### config.mk
export PLATFORM = ihp-sg13g2
export DESIGN_NAME = inflight_tag_table
export DESIGN_NICKNAME = d
export VERILOG_FILES = /design/src/rtl/inflight_tag_table.sv
export SDC_FILE = /design/constraint.sdc
export NUM_CORES = 1
export LEC_CHECK = 0
export BUFFER_PORTS_ARGS = -buffer_cell sg13g2_buf_2
export CORE_ASPECT_RATIO = 1.5
export CORE_MARGIN = 17
export CORE_UTILIZATION = 51
export CTS_CLUSTER_SIZE = 8
export DETAILED_ROUTE_END_ITERATION = 7
export GPL_TIMING_DRIVEN = 0
export PLACE_DENSITY = 0.82
export SYNTH_ARGS = -nofsm -noshare
export SYNTH_HDL_FRONTEND = slang
export SYNTH_SLANG_ARGS = --single-unit
### constraint.sdc
create_clock -name clk_i -period 1.1 [get_ports clk_i]
set_clock_uncertainty 0.1 [all_clocks]
set_input_delay 0 -clock clk_i [delete_from_list [all_inputs] [get_ports clk_i]]
set_output_delay 0 -clock clk_i [all_outputs]
set_load 0.1 [all_outputs]
### src/rtl/inflight_tag_table.sv
// In-flight tag bookkeeping: allocates tags from tag_queue, keeps per-tag metadata, retires tagged responses.
// Optional allocation checker enabled by defining INFLIGHT_TAG_TABLE_CHECK_EN.
module inflight_tag_table #(
    parameter int NumTags   = 16,
    parameter int MetaWidth = 8,
    parameter int DataWidth = 32,
    parameter int TagWidth  = $clog2(NumTags)
) (
    input  logic                         clk_i,
    input  logic                         rst_i,
    output logic                         tq_get_o,
    input  logic                         tq_valid_i,
    input  logic [TagWidth-1:0]          tq_tag_i,
    output logic                         tq_free_o,
    output logic [TagWidth-1:0]          tq_tag_o,
    input  logic                         req_valid_i,
    output logic                         req_ready_o,
    input  logic [MetaWidth-1:0]         req_meta_i,
    input  logic [DataWidth-1:0]         req_data_i,
    output logic                         iss_valid_o,
    input  logic                         iss_ready_i,
    output logic [TagWidth-1:0]          iss_tag_o,
    output logic [DataWidth-1:0]         iss_data_o,
    input  logic                         rsp_valid_i,
    output logic                         rsp_ready_o,
    input  logic [TagWidth-1:0]          rsp_tag_i,
    input  logic [DataWidth-1:0]         rsp_data_i,
    output logic                         out_valid_o,
    input  logic                         out_ready_i,
    output logic [MetaWidth-1:0]         out_meta_o,
    output logic [DataWidth-1:0]         out_data_o,
    output logic [$clog2(NumTags+1)-1:0] inflight_o,
    output logic                         err_o
);

    localparam int CntWidth = $clog2(NumTags + 1);

    logic                 iss_valid_q, iss_valid_d;
    logic [TagWidth-1:0]  iss_tag_q, iss_tag_d;
    logic [DataWidth-1:0] iss_data_q, iss_data_d;
    logic                 out_valid_q, out_valid_d;
    logic [MetaWidth-1:0] out_meta_q, out_meta_d;
    logic [DataWidth-1:0] out_data_q, out_data_d;
    logic [TagWidth-1:0]  out_tag_q, out_tag_d;
    logic [CntWidth-1:0]  inflight_q, inflight_d;
    logic [MetaWidth-1:0] meta_q [NumTags];
    logic [MetaWidth-1:0] meta_d [NumTags];
    logic                 rsp_acc;

    assign req_ready_o = tq_valid_i && (!iss_valid_q || iss_ready_i);
    assign tq_get_o    = req_valid_i && req_ready_o;
    assign rsp_ready_o = !out_valid_q || out_ready_i;
    assign rsp_acc     = rsp_valid_i && rsp_ready_o;
    assign tq_free_o   = out_valid_q && out_ready_i;
    assign tq_tag_o    = out_tag_q;

    assign iss_valid_o = iss_valid_q;
    assign iss_tag_o   = iss_tag_q;
    assign iss_data_o  = iss_data_q;
    assign out_valid_o = out_valid_q;
    assign out_meta_o  = out_meta_q;
    assign out_data_o  = out_data_q;
    assign inflight_o  = inflight_q;

    always_comb begin
        iss_valid_d = iss_valid_q;
        iss_tag_d   = iss_tag_q;
        iss_data_d  = iss_data_q;
        out_valid_d = out_valid_q;
        out_meta_d  = out_meta_q;
        out_data_d  = out_data_q;
        out_tag_d   = out_tag_q;
        inflight_d  = inflight_q;
        meta_d      = meta_q;

        if (tq_get_o) begin
            iss_valid_d         = 1'b1;
            iss_tag_d           = tq_tag_i;
            iss_data_d          = req_data_i;
            meta_d[tq_tag_i]    = req_meta_i;
        end else if (iss_ready_i) begin
            iss_valid_d = 1'b0;
        end

        // Lookup reads the pre-write table; a same-cycle alloc of the responding tag is illegal.
        if (rsp_acc) begin
            out_valid_d = 1'b1;
            out_meta_d  = meta_q[rsp_tag_i];
            out_data_d  = rsp_data_i;
            out_tag_d   = rsp_tag_i;
        end else if (out_ready_i) begin
            out_valid_d = 1'b0;
        end

        case ({tq_get_o, tq_free_o})
            2'b10:   inflight_d = inflight_q + CntWidth'(1);
            2'b01:   inflight_d = inflight_q - CntWidth'(1);
            default: inflight_d = inflight_q;
        endcase
    end

    always_ff @(posedge clk_i) begin
        if (rst_i) begin
            iss_valid_q <= 1'b0;
            iss_tag_q   <= '0;
            iss_data_q  <= '0;
            out_valid_q <= 1'b0;
            out_meta_q  <= '0;
            out_data_q  <= '0;
            out_tag_q   <= '0;
            inflight_q  <= '0;
        end else begin
            iss_valid_q <= iss_valid_d;
            iss_tag_q   <= iss_tag_d;
            iss_data_q  <= iss_data_d;
            out_valid_q <= out_valid_d;
            out_meta_q  <= out_meta_d;
            out_data_q  <= out_data_d;
            out_tag_q   <= out_tag_d;
            inflight_q  <= inflight_d;
        end
    end

    always_ff @(posedge clk_i) begin
        meta_q <= meta_d;
    end

`ifdef INFLIGHT_TAG_TABLE_CHECK_EN
    logic [NumTags-1:0] alloc_q, alloc_d;
    logic               err_q, err_d;

    always_comb begin
        alloc_d = alloc_q;
        err_d   = err_q;
        // Re-allocating a tag that is being freed in the same cycle is legal.
        if (tq_get_o && alloc_q[tq_tag_i] && !(tq_free_o && (tq_tag_o == tq_tag_i))) begin
            err_d = 1'b1;
        end
        if (rsp_acc && !alloc_q[rsp_tag_i]) begin
            err_d = 1'b1;
        end
        if (tq_free_o) begin
            alloc_d[tq_tag_o] = 1'b0;
        end
        if (tq_get_o) begin
            alloc_d[tq_tag_i] = 1'b1;
        end
    end

    always_ff @(posedge clk_i) begin
        if (rst_i) begin
            alloc_q <= '0;
            err_q   <= 1'b0;
        end else begin
            alloc_q <= alloc_d;
            err_q   <= err_d;
        end
    end

    assign err_o = err_q;
`else
    assign err_o = 1'b0;
`endif

endmodule

== Word level (Yosys, flattened, before mapping) ==
Index checks and enable logic that the tools add are counted.

* Reductions and logical operators: 12
* $add $sub $neg: 2
* Bitwise gates (word level): 2
* Magnitude comparators: 3
* Eq/ne operators: 2
* Mux-type cells: 11

{| class="wikitable"
|+ Operators with widths
! operator !! count
|-
| $bwmux 128 || 1
|-
| $bmux 8 s4 || 1
|-
| $demux 8 s4 || 1
|-
| $mux 8 || 3
|-
| $ge 5x5->1 const B || 2
|-
| $not 4->5 || 2
|-
| $pmux 5 s2 || 1
|-
| $reduce_bool 2->1 || 3
|-
| $add 5x1->5 const B || 1
|-
| $logic_and 1x1->1 || 5
|-
| $lt 5x1->1 const B || 1
|-
| $sub 5x1->5 const B || 1
|-
| $mux 1 || 4
|-
| $eq 2x1->1 const B || 1
|-
| $eq 2x2->1 const B || 1
|-
| $logic_not 1->1 || 2
|-
| $logic_or 1x1->1 || 2
|}

* Output and inout port bits: 92
* Register bits: 215

== Depth between registers and ports, before layout ==
Gate-level depths: netlist (run 1).

* Word-level depth: 6
* Gate-level depth with buffers: 7
* Mapped depth without buffers: 6

== Least setup slack after synthesis (run 1) ==
OpenSTA, ideal clock, no wires.

* Path kind: register to register
* Start: register out_valid_q (netlist: out_valid_o)
* End: register out_meta_q[1] (netlist: out_meta_o[1])
* Stages on the path, launching flop included: 7
* Setup time: 126 ps
* Arrival: 1,694 ps
* Setup slack: -820 ps
* Buffers on the path: 2
* Data required time: 874 ps
* Cell sequence: dfrbpq_1 > nand2b_1 > nand2_1 > buf_2 > buf_1 > nand2_1 > a21oi_1

* Longest elaborated chain between the ends: 3

{| class="wikitable"
|+ Ends and longest elaborated chain
! what !! RTL line !! text
|-
| start, declared || 41 || <nowiki>logic out_valid_q, out_valid_d;</nowiki>
|-
| start signal, assigned || 116 || <nowiki>out_valid_q <= out_valid_d;</nowiki>
|-
| $logic_not 1->1 || 52 || <nowiki>assign rsp_ready_o = !out_valid_q || out_ready_i;</nowiki>
|-
| $logic_or 1x1->1 || 52 ||
|-
| via rsp_ready_o || 25 || <nowiki>output logic rsp_ready_o,</nowiki>
|-
| $logic_and 1x1->1 || 53 || <nowiki>assign rsp_acc = rsp_valid_i && rsp_ready_o;</nowiki>
|-
| end signal, assigned || 117 || <nowiki>out_meta_q <= out_meta_d;</nowiki>
|-
| end, declared || 42 || <nowiki>logic [MetaWidth-1:0] out_meta_q, out_meta_d;</nowiki>
|}

The timed path passes the listed nets, and every way through them passes these cells.
A chain may end at the register's enable or synchronous reset.

== Worst setup path after layout (run 1) ==
* Start: register iss_valid_q (netlist: iss_valid_o)
* End: register iss_data_q[25] (netlist: iss_data_o[25])

* Longest elaborated chain between the ends: 4

{| class="wikitable"
|+ Ends and longest elaborated chain
! what !! RTL line !! text
|-
| start, declared || 38 || <nowiki>logic iss_valid_q, iss_valid_d;</nowiki>
|-
| start signal, assigned || 113 || <nowiki>iss_valid_q <= iss_valid_d;</nowiki>
|-
| $logic_not 1->1 || 50 || <nowiki>assign req_ready_o = tq_valid_i && (!iss_valid_q || iss_ready_i);</nowiki>
|-
| $logic_or 1x1->1 || 50 ||
|-
| $logic_and 1x1->1 || 50 ||
|-
| $logic_and 1x1->1 || 51 || <nowiki>assign tq_get_o = req_valid_i && req_ready_o;</nowiki>
|-
| end signal, assigned || 115 || <nowiki>iss_data_q <= iss_data_d;</nowiki>
|-
| end, declared || 40 || <nowiki>logic [DataWidth-1:0] iss_data_q, iss_data_d;</nowiki>
|}

Every way passes these cells.

==> out/qor_table.md, run 1 <==
| Parameter | Value |
|---|---|
| Status | finished, violations left |
| Violations in the final reports | negative setup slack |
| Most numerous cell in the Yosys netlist | dfrbpq_1 |
| Wire length of the first global-routing pass | 70000 um |
| Detailed-route via count | 9260 |
| Worst-Skew Late Latency | 300 ps |
| Total count of max-transition violations in the final report | 0 |
| Post-detailed-placement cell area | 0.0213 sq mm |
| Total die area | 0.0485 sq mm |
| Antenna violations before repair | 0 |
| Clock tree sinks | 215 |
| Data arrival, critical path | 1420 ps |
| Kind of launch point of the worst setup path | flop |
| Final Hold Vio Count | 0 |
| Height of the chip | 261 um |
| Number of tap cells inserted | 0 |
| Proportion of layout cells with a drive suffix above 1 | 30.4% |
| Num CTS Buffers | 32 |
| Number of maximum-capacitance violations | 0 |
| Remaining global-route overflow | 0 |
| Ports placed on the boundary | 179 |
| Post-synthesis instance area | 0.0176 sq mm |
| Setup Crit Path Kind | flop to flop |
| Final WL | 59300 um |
| Critical Path Sink Type | flop |
| TritonCTS clock tree | done |
| Largest delay share family, worst path | buffers and inverters |
| Count of inserted antenna diode cells | 0 |
| Cell variety after synth | 30 |
| Crit path max-delay cell type | dfrbpq_2 |
| Area share of the largest cell type after synthesis | 59.9% |
| Period utilization | 125% |
| Initial core utilization | 52.1% |
| Pin count of the biggest net entering global routing | 9 |
| Total Routing Usage GR | 12.8% |
| HPWL after DPL | 28000 um |
| Proportion of synthesized chip area in sequential cells | 59.9% |
| Synth Register Bits | 215 |
| Unrepaired setup endpoints after global routing | yes |
| Clk slew on worst S/H paths | 30 ps |
| Count of input and output buffers | 161 |
| Fin Setup TNS | -28180 ps |
| Cell type with the largest total area after synthesis | dfrbpq_1 |
| Post-layout power | 22.2 mW |
| Detail-routed net length per standard cell | 44.4 um |
| Pre-antenna DRT Iters | 5 |
| Max Root-Sink Buffers | 3 |
| Worst Hold Class | primary input to flop |
| Max VDD drop | 14300 uV |
| Number of remaining DRC errors | 0 |
| Setup violators final | 205 |
| Detail Route Antenna Nets | 0 |
| Number of buffer and inverter instances along the worst setup path | 5 |
| Commonest cells in the synthesized netlist | 215 x dfrbpq_1, 158 x nand2_1, 134 x mux2_1, 85 x a21oi_1, 50 x buf_1 |
| Critical path's largest stage delay | 190 ps |
| Total number of yosys warnings | 1 |
| Detailed router's first-iteration violation count | 975 |
| Final Instance Area | 0.0258 sq mm |
| Required time at the endpoint of the critical path | 1150 ps |
| Avg Synthesized Cell Area | 22.9 sq um |
| Number of nets in the layout | 1424 |
| Minimum period implied by the final worst setup slack | 1370 ps |
| Post-route setup slack | -271 ps |
| H-tree Lvls | 2 |
| Total leakage power | 793 nW |
| Last weighted congestion value of the routability-driven placer | 0.465 |
| Number of max-fanout violations in the final report | 0 |
| Main flop type after synthesis | dfrbpq_1 |
| Standard-cell row count | 59 |
| Core area | 0.0337 sq mm |
| Average via count per standard cell | 6.93 |
| Most frequent cell on the critical path | buf_4 |
| Die width | 186 um |
| Instance count of the mapped netlist | 767 |
| Number of global-route vias before repair | 8386 |
| Highest clock rate | 0.729 GHz |
| Maximum net fanout on the critical path | 8 |
| Max_slew headroom | 82.8% |
| Final hold slack | 72.6 ps |
| Ranking of synthesized cells by area | dfrbpq_1 60%, mux2_1 14%, mux4_1 8.0% |
| Buffer cell driving the clock tree root | buf_8 |
| Layout-stage area growth over the synthesis result | 46.6% |
| Worst Max-Slew Pin Slew | 432 ps |
| Cells along the critical path | nand2b_2 > nand2_2 > buf_1 > buf_8 > buf_4 > buf_4 > buf_4 > nand2_1 > a21oi_1 |
| P per Cell Area | 860 mW/mm^2 |
-- layout make-up --
cell class	instances	area, sq um
plain buffers	73	1200
clock buffers	33	1390
clock inverters	1	5.44
fillers	1023	7950
inverters	5	38.1
multi-input cells	471	6870
flip-flops and latches	215	10500
tie cells	216	1570
repair buffers	323	4160
-- layout by cell type, fill, tap and decap left out --
master	count
tiehi	215
dfrbpq_1	212
buf_2	171
mux2_1	134
nand2_1	97
dlygate4sd3_1	88
buf_1	66
nand2_2	62
buf_16	47
a21oi_1	43
a21oi_2	42
mux4_1	37
buf_8	36
buf_4	21
nor2_2	12
a22oi_1	7
nor2_1	7
nor4_2	5
inv_1	4
and2_1	3
nand2b_1	3
nand3_1	3
nor2b_1	3
xnor2_1	3
nor3_2	3
dfrbpq_2	3
inv_4	2
nand3b_1	2
nand2b_2	1
and2_2	1
o21ai_1	1
or3_1	1
nor3_1	1
tielo	1
-- timing repair --
action,CTS,global route
hold buffers,88,0
hold endpoints to repair,138,0
setup buffers,18,17
setup endpoints to repair,208,208
pin swaps,8,37
resized for setup,83,124
-- metal layers --
layer	GRT usage (%)	vias to the layer above	wire length (um)
Metal1	-	3794	-
Metal5	0	-	47
Metal2	33.5	4579	27900
Metal4	1.79	14	8270
Metal3	17.8	873	23100
-- logic make-up after synthesis --
family,share of synthesized area (%)
compound gates,4.87
xor+xnor,0.248
buf+inv,4.01
flops,59.9
mux,21.8
other cells,0.0826
simple gates,9.04
-- final timing paths --
path                                                  start                     endpoint  slack, ps  cells after the start
worst max-delay path               iss_valid_o$_SDFFE_PP0P_  iss_data_o[25]$_SDFFE_PP0P_       -270                      9
worst min-delay path                            tq_tag_i[1]         meta_q[52]$_DFFE_PP_         70                      4
worst max register to register     iss_valid_o$_SDFFE_PP0P_  iss_data_o[25]$_SDFFE_PP0P_       -270                      9
worst min register to register  iss_data_o[21]$_SDFFE_PP0P_  iss_data_o[21]$_SDFFE_PP0P_        210                      2
-- sequential cells by signal, summed over array words and instances (netlist names) --
signal and flops:
iss_tag_o 4, tq_tag_o 4, out_data_o 32, out_valid_o 1
out_meta_o 8, iss_valid_o 1, inflight_o 5, iss_data_o 32
meta_q 128
-- worst reg2reg max path: stages, from the launching register on --
cell	delay, ps
dfrbpq_2	190
nand2b_2	60
nand2_2	70
buf_1	100
buf_8	80
buf_4	130
buf_4	130
buf_4	130
nand2_1	90
a21oi_1	140
-- per-stage QoR --
step / utilization (%) / std cells / worst slack [ps]
floorplan: - / 981 / -493
global placement: 62.4 / 1142 / -224
detailed placement: 63.3 / 1184 / -513
CTS: 73.6 / 1324 / -126
global route: 76.4 / 1337 / -291
finish: 76.4 / 1337 / -271
-- power by group --
part / internal, mW / switching, mW / total [mW]
sequential: 12.0 / 0.471 / 12.5
clock: 4.02 / 2.45 / 6.47
combinational: 1.46 / 1.77 / 3.23
(Power assumes the default switching activity.)
==> run 2, diff against run 1 <==
--- a/config.mk
+++ b/config.mk
@@ -8,11 +8,11 @@
 export BUFFER_PORTS_ARGS = -buffer_cell sg13g2_buf_2
 export CORE_ASPECT_RATIO = 1.5
 export CORE_MARGIN = 17
-export CORE_UTILIZATION = 51
+export CORE_UTILIZATION = 57
 export CTS_CLUSTER_SIZE = 8
 export DETAILED_ROUTE_END_ITERATION = 7
 export GPL_TIMING_DRIVEN = 0
-export PLACE_DENSITY = 0.82
+export PLACE_DENSITY = 0.86
 export SYNTH_ARGS = -nofsm -noshare
 export SYNTH_HDL_FRONTEND = slang
 export SYNTH_SLANG_ARGS = --single-unit
==> constraint.sdc (replaced) <==
create_clock -name clk_i -period 1.74 [get_ports clk_i]
set_clock_uncertainty 0.1 [all_clocks]
set_input_delay 0 -clock clk_i [delete_from_list [all_inputs] [get_ports clk_i]]
set_output_delay 0 -clock clk_i [all_outputs]
set_load 0.1 [all_outputs]
==> out/qor_table.md, run 2 (synthesis gave the netlist of run 1 again) <==
| Parameter | Value | Delta |
|---|---|---|
| Unrepaired setup endpoints after global routing | no |  |
| Last weighted congestion value of the routability-driven placer | 0.458 | -1.4% |
| Antenna violations before repair | 0 | unchanged |
| Clock tree sinks | 215 | unchanged |
| Number of tap cells inserted | 0 | unchanged |
| Total count of max-transition violations in the final report | 0 | unchanged |
| Critical Path Source | out_valid_o$_SDFFE_PP0P_ |  |
| Fin Setup TNS | 0 ps | +28180 ps |
| Internal Power | 10.9 mW | -38% |
| Detail-routed net length per standard cell | 36.4 um | -18% |
| Clk slew on worst S/H paths | 30 ps | about the same |
| Height of the chip | 249 um | -4.7% |
| Total leakage power | 638 nW | -20% |
| Endpoint of the worst hold-timing path | inflight_o[2]$_SDFFE_PP0P_ |  |
| HPWL after DPL | 27000 um | -3.6% |
| Final hold slack | 66.1 ps | -6.55 ps |
| Number of maximum-capacitance violations | 0 | unchanged |
| Pin count of the biggest net entering global routing | 9 | unchanged |
| Number of setup buffers added after CTS | 0 | -18 |
| Minimum period implied by the final worst setup slack | 1640 ps | +269 ps |
| Max_slew headroom | 80.2% | -2.6 points |
| Total Routing Usage GR | 13.9% | +1.1 points |
| End of the worst register-to-register path | out_data_o[8]$_SDFFE_PP0P_ |  |
| Post-layout power | 13.6 mW | -39% |
| Buffer cell driving the clock tree root | buf_8 |  |
| Required time at the endpoint of the critical path | 1800 ps | +650 ps |
| Detail Route Antenna Nets | 0 | unchanged |
| Max Root-Sink Buffers | 3 | unchanged |
| Relative contribution of combinational cells to total power | 12.7% | -1.9 points |
| Highest clock rate | 0.610 GHz | -16% |
| Status | completed |  |
| Core area | 0.0303 sq mm | -10% |
| Final Instance Area | 0.0237 sq mm | -8.0% |
| Cell count of the worst reg-to-reg path | 8 | -1 |
| Number of remaining DRC errors | 0 | unchanged |
| Ports placed on the boundary | 179 | unchanged |
| Setup violators final | 0 | -100% |
| P per Cell Area | 572 mW/mm^2 | -33% |
| Remaining global-route overflow | 0 | unchanged |
| Num CTS Buffers | 32 | unchanged |
| Number of nets in the layout | 1390 | -2.4% |
| Most common library cell in the layout ignoring fill and taps | tiehi |  |
| Final Hold Vio Count | 0 | unchanged |
| Worst Hold Class | primary input to flop |  |
| Detailed-route via count | 8398 | -9.3% |
| Reg-to-reg setup timing slack | 100 ps | +370 ps |
| Standard-cell row count | 56 | -5.1% |
| Metal3 wirelength from detailed routing | 18600 um | -19% |
| Startpoint of the most critical register-to-register path | out_valid_o$_SDFFE_PP0P_ |  |
| Share of total power in the clock network | 29.4% | +0.2 points |
| Total die area | 0.0442 sq mm | -8.9% |
| Wire length of the first global-routing pass | 68600 um | -1.9% |
| Count of input and output buffers | 161 | unchanged |
| Detailed router's first-iteration violation count | 814 | -17% |
| Layout-stage area growth over the synthesis result | 34.8% |  |
| Post-detailed-placement cell area | 0.0209 sq mm | -2.0% |
| Flip-flop count of the largest register, all copies and words added | 128 | unchanged |
| Critical Path Sink Type | flop |  |
| Proportion of layout cells with a drive suffix above 1 | 17.5% | -13 points |
| Register with the highest flop count | meta_q |  |
| Metal4 routed wirelength | 4460 um | -46% |
| Final WL | 47400 um | -20% |
| Count of inserted antenna diode cells | 0 | unchanged |
| Number of max-fanout violations in the final report | 0 | unchanged |
| Number of global-route vias before repair | 8245 | -1.7% |
| Finished Layout Cells | 1303 | -2.5% |
| Setup Crit Path Kind | flop to flop |  |
| Sequential fraction of design power | 57.9% | +1.7 points |
| Maximum net fanout on the critical path | 8 | unchanged |
| Kind of launch point of the worst setup path | flop |  |
| Worst Max-Slew Pin Slew | 497 ps | +65.3 ps |
| Period utilization | 94.3% | -30 points |
| Placed Instances | 1184 | unchanged |
| Fraction of power spent switching nets | 19.8% | -1.4 points |
| Pre-antenna DRT Iters | 5 | unchanged |
| Die width | 177 um | -4.4% |
| H-tree Lvls | 2 | unchanged |
| Data arrival, critical path | 1700 ps | +280 ps |
| Average via count per standard cell | 6.45 | -6.9% |
| Start point of the worst hold path | out_ready_i |  |
| Worst-Skew Late Latency | 290 ps | about the same |
| Initial core utilization | 58.1% | +5.9 points |
| Leading cell types in the layout, fill and taps excluded | 215 x tiehi, 214 x dfrbpq_1, 170 x buf_2 |  |
| Hold depth | 5 | +1 |
| Wire length the detailed router placed on Metal2 | 24300 um | -13% |
| TritonCTS clock tree | done |  |
| Switching power summed over all nets | 2.68 mW | -43% |
| Max VDD drop | 24800 uV | +73% |
==> run 2: cell types whose count changed in the layout (fill, tap and decap cells not counted), sizes merged <==
cell and delta:
dlygate4sd3 -3, buf -31
==> run 2: cell type report <==
| type | instances | area, sq um |
|---|---|---|
| plain buffers | 74 | 671 |
| clock buffers | 33 | 1390 |
| clock inverters | 1 | 5.44 |
| fillers | 975 | 6580 |
| inverters | 5 | 34.5 |
| multi-input cells | 471 | 6330 |
| flip-flops and latches | 215 | 10500 |
| tie cells | 216 | 1570 |
| repair buffers | 288 | 3170 |
==> run 2: how the worst max path moves through the flow <==
stage / end / depth (start not counted)
5_1_grt: iss_data_o[14]$_SDFFE_PP0P_ / 9
4_1_cts: tq_get_o / 10
6_report: out_data_o[8]$_SDFFE_PP0P_ / 8
3_3_place_gp: meta_q[55]$_DFFE_PP_ / 7
3_5_place_dp: out_meta_o[3]$_SDFFE_PP0P_ / 7
2_1_floorplan: out_meta_o[1]$_SDFFE_PP0P_ / 6
==> run 2: critical path: stages, from the launching register on <==
cell and delay [ps]:
dfrbpq_2 200, nand2b_1 160, nand2_1 80, buf_2 90, buf_1 170, buf_1 180, buf_1 240, nand2_1 170
a21oi_1 120
==> run 2: power groups by stage <==
stage | registers (mW) | logic, mW | clock network, mW
after detailed placement | 7.86 | 1.49 | 0
after global placement | 7.84 | 1.44 | 0
after CTS | 7.82 | 1.63 | 3.92
after floorplan | 8.16 | 0.781 | 0
final | 7.85 | 1.72 | 3.98
after global routing | 7.89 | 1.80 | 4.11
==> run 2: through the flow <==
step / util [%] / setup WS (ps)
floorplan: - / 44.5
global placement: 68.0 / 456
detailed placement: 69.0 / 140
CTS: 78.2 / 64.5
global route: 78.3 / 10.0
finish: 78.3 / 99.7
==> run 2: routing by layer <==
layer | vias up | GRT usage, % | share of wire [%]
Metal5 | - | 0 | 0.011
Metal4 | 2 | 1.63 | 9.4
Metal3 | 559 | 18.6 | 39
Metal2 | 4110 | 37.7 | 51
Metal1 | 3727 | - | -
==> run 2: what timing repair did <==
action / 4_1_cts / 5_1_grt
endpoints found under the hold margin: 139 / 0
gates resized for setup: 0 / 3
hold buffers: 85 / 0
setup endpoints to repair: 0 / 1
==> run 3, diff against run 2 <==
--- a/config.mk
+++ b/config.mk
@@ -6,13 +6,15 @@
 export NUM_CORES = 1
 export LEC_CHECK = 0
 export BUFFER_PORTS_ARGS = -buffer_cell sg13g2_buf_2
+export CELL_PAD_IN_SITES_DETAIL_PLACEMENT = 2
+export CELL_PAD_IN_SITES_GLOBAL_PLACEMENT = 2
 export CORE_ASPECT_RATIO = 1.5
 export CORE_MARGIN = 17
-export CORE_UTILIZATION = 57
+export CORE_UTILIZATION = 43
 export CTS_CLUSTER_SIZE = 8
 export DETAILED_ROUTE_END_ITERATION = 7
 export GPL_TIMING_DRIVEN = 0
-export PLACE_DENSITY = 0.86
+export PLACE_DENSITY = 0.9
 export SYNTH_ARGS = -nofsm -noshare
 export SYNTH_HDL_FRONTEND = slang
 export SYNTH_SLANG_ARGS = --single-unit
==> out/qor_table.md, run 3 (synthesis gave the netlist of run 1 again) <==
| Parameter | Value | Delta |
|---|---|---|
| Setup slack at placement | 62.0 ps | -77.9 ps |
| Maximum net fanout on the critical path | 8 | unchanged |
| Area used by multi-input combinational logic | 0.00633 sq mm | unchanged |
| Wire length of the first global-routing pass | 82800 um | +21% |
| Post-detailed-placement cell area | 0.0209 sq mm | unchanged |
| Fin Setup TNS | 0 ps | unchanged |
| Worst Max-Slew Pin Slew | 553 ps | +56.1 ps |
| Pre-antenna DRT Iters | 5 | unchanged |
| Flip-flop count of the largest register, all copies and words added | 128 | unchanged |
| Number of nets in the layout | 1390 | unchanged |
| Register with the highest flop count | meta_q |  |
| Layout-stage area growth over the synthesis result | 34.8% | about the same |
| Count of fill cells added during filler insertion | 2233 | +130% |
| Initial core utilization | 43.5% | -15 points |
| Setup Crit Path Kind | flop to flop |  |
| Count of input and output buffers | 161 | unchanged |
| HPWL after DPL | 32800 um | +22% |
| Die width | 199 um | +12% |
| Leading cell types in the layout, fill and taps excluded | 215 x tiehi, 214 x dfrbpq_1, 173 x buf_2 |  |
| Register Area | 0.0105 sq mm | unchanged |
| Unrepaired setup endpoints after global routing | no |  |
| Average via count per standard cell | 6.35 | -1.4% |
| Minimum period implied by the final worst setup slack | 1630 ps | -12.1 ps |
| Ports placed on the boundary | 179 | unchanged |
| Total leakage power | 1210 nW | +89% |
| Detail Route Antenna Nets | 0 | unchanged |
| Standard-cell row count | 65 | +16% |
| Post-layout power | 13.8 mW | +1.6% |
| Antenna violations before repair | 0 | unchanged |
| Number of global-route vias before repair | 8880 | +7.7% |
| Most frequent cell on the critical path | buf_1 |  |
| Final WL | 57700 um | +22% |
| Height of the chip | 282 um | +13% |
| Clk slew on worst S/H paths | 30 ps | about the same |
| Total die area | 0.0561 sq mm | +27% |
| End of the worst register-to-register path | iss_data_o[30]$_SDFFE_PP0P_ |  |
| Detailed router's first-iteration violation count | 557 | -32% |
| Wire length the detailed router placed on Metal2 | 32800 um | +35% |
| Last weighted congestion value of the routability-driven placer | 0.459 | +0.17% |
| Reg-to-reg setup timing slack | 110 ps | about the same |
| Clock tree sinks | 215 | unchanged |
| Critical Path Source | iss_valid_o$_SDFFE_PP0P_ |  |
| Number of tap cells inserted | 0 | unchanged |
| Setup violators final | 0 | unchanged |
| Required time at the endpoint of the critical path | 1800 ps | about the same |
| Number of setup buffers added after CTS | 0 | unchanged |
| Final cell utilization of the core | 58.6% | -20 points |
| Most common library cell in the layout ignoring fill and taps | tiehi |  |
| Post-route setup slack | 112 ps | +12.1 ps |
| Hold depth | 5 | unchanged |
| Max Root-Sink Buffers | 3 | unchanged |
| Num CTS Buffers | 32 | unchanged |
| Buffer cell driving the clock tree root | buf_8 |  |
| End point of the critical path | iss_data_o[30]$_SDFFE_PP0P_ |  |
| Core area | 0.0405 sq mm | +34% |
| Metal3 wirelength from detailed routing | 23200 um | +24% |
| Number of maximum-capacitance violations | 0 | unchanged |
| Crit path max-delay cell type | dfrbpq_1 |  |
| Final Instance Area | 0.0237 sq mm | about the same |
| Kind of launch point of the worst setup path | flop |  |
| Data arrival, critical path | 1690 ps | about the same |
| Detail-routed net length per standard cell | 44.3 um | +22% |
| Max VDD drop | 9170 uV | -63% |
| Highest clock rate | 0.614 GHz | +0.74% |
| Proportion of layout cells with a drive suffix above 1 | 17.7% | +0.23 points |
| Number of max-fanout violations in the final report | 0 | unchanged |
| Cells along the critical path | nand2b_2 > nand2_2 > buf_2 > buf_1 > buf_1 > buf_1 > nand2_1 > a21oi_1 |  |
| Critical path's largest stage delay | 210 ps | -30 ps |
| Total count of max-transition violations in the final report | 0 | unchanged |
| Detailed-route via count | 8278 | -1.4% |
| Pin count of the biggest net entering global routing | 9 | unchanged |
| Cell count of the worst reg-to-reg path | 8 | unchanged |
| Remaining global-route overflow | 0 | unchanged |
| Number of remaining DRC errors | 0 | unchanged |
| Worst-Skew Late Latency | 310 ps | +20 ps |
| Total Routing Usage GR | 13.4% | -0.51 points |
| Max_slew headroom | 77.9% | -2.2 points |
| Count of inserted antenna diode cells | 0 | unchanged |
| Period utilization | 93.6% | -0.69 points |
| P per Cell Area | 581 mW/mm^2 | +1.6% |
| Critical Path Sink Type | flop |  |
| Metal4 routed wirelength | 1740 um | -61% |
| H-tree Lvls | 2 | unchanged |
| Status | completed |  |
| Worst Hold Class | primary input to flop |  |
| Startpoint of the most critical register-to-register path | iss_valid_o$_SDFFE_PP0P_ |  |
| Final Hold Vio Count | 0 | unchanged |
| TritonCTS clock tree | done |  |
## run 3: changes by cell type in the layout (fill, tap and decap cells not counted)
cell / previous run / this run
buf_1: 91 / 88
buf_2: 170 / 173
## run 3: worst min path at each step
stage                   startpoint                           to  slack, ps
finish                 iss_ready_i   inflight_o[2]$_SDFFE_PP0P_         50
global route          rsp_tag_i[0]   out_meta_o[2]$_SDFFE_PP0P_         40
CTS                   rsp_tag_i[0]   out_meta_o[2]$_SDFFE_PP0P_          8
detailed placement  req_data_i[19]  iss_data_o[19]$_SDFFE_PP0P_         80
global placement    req_data_i[29]  iss_data_o[29]$_SDFFE_PP0P_         70
floorplan              rsp_valid_i     out_valid_o$_SDFFE_PP0P_          3
## run 3: power breakdown
group / internal [mW] / switching [mW] / total [mW]
logic: 0.756 / 1.06 / 1.81
clock network: 2.54 / 1.54 / 4.08
registers: 7.58 / 0.307 / 7.88
total: 10.9 / 2.91 / 13.8
## run 3: what timing repair did
action	in CTS	in global routing
setup endpoints to repair	1	8
gates resized for setup	1	5
endpoints found under the hold margin	133	0
hold buffers	85	0
## run 3: stage by stage
stage                     hold WS [ps]  instances
after CTS                         7.66       1303
after floorplan                   3.37        981
final                             54.3       1303
after global placement            72.9       1142
after detailed placement          76.8       1184
after global routing              39.4       1303
## run 3: cell type report
class / instances / area share [%]
timing repair buffer: 288 / 13.4
multi-input combinational: 471 / 26.7
inverter: 5 / 0.145
tie: 216 / 6.61
clock buffer: 33 / 5.85
clock inverter: 1 / 0.0230
buffer: 74 / 2.83
sequential: 215 / 44.4
## run 3: worst max-delay path: cells and delay by family (launching register included)
family	cells	cell delay, ps
simple gates	3	330
compound gates	1	130
flops	1	210
buf+inv	4	690
## run 3: routing by layer
layer   global-route usage (%)  vias to the layer above  share of wire [%]
Metal1                       -                     3734                  -
Metal2                    36.6                     4342                 57
Metal5                       0                        -                  0
Metal3                    18.4                      202                 40
Metal4                   0.506                        0                3.0
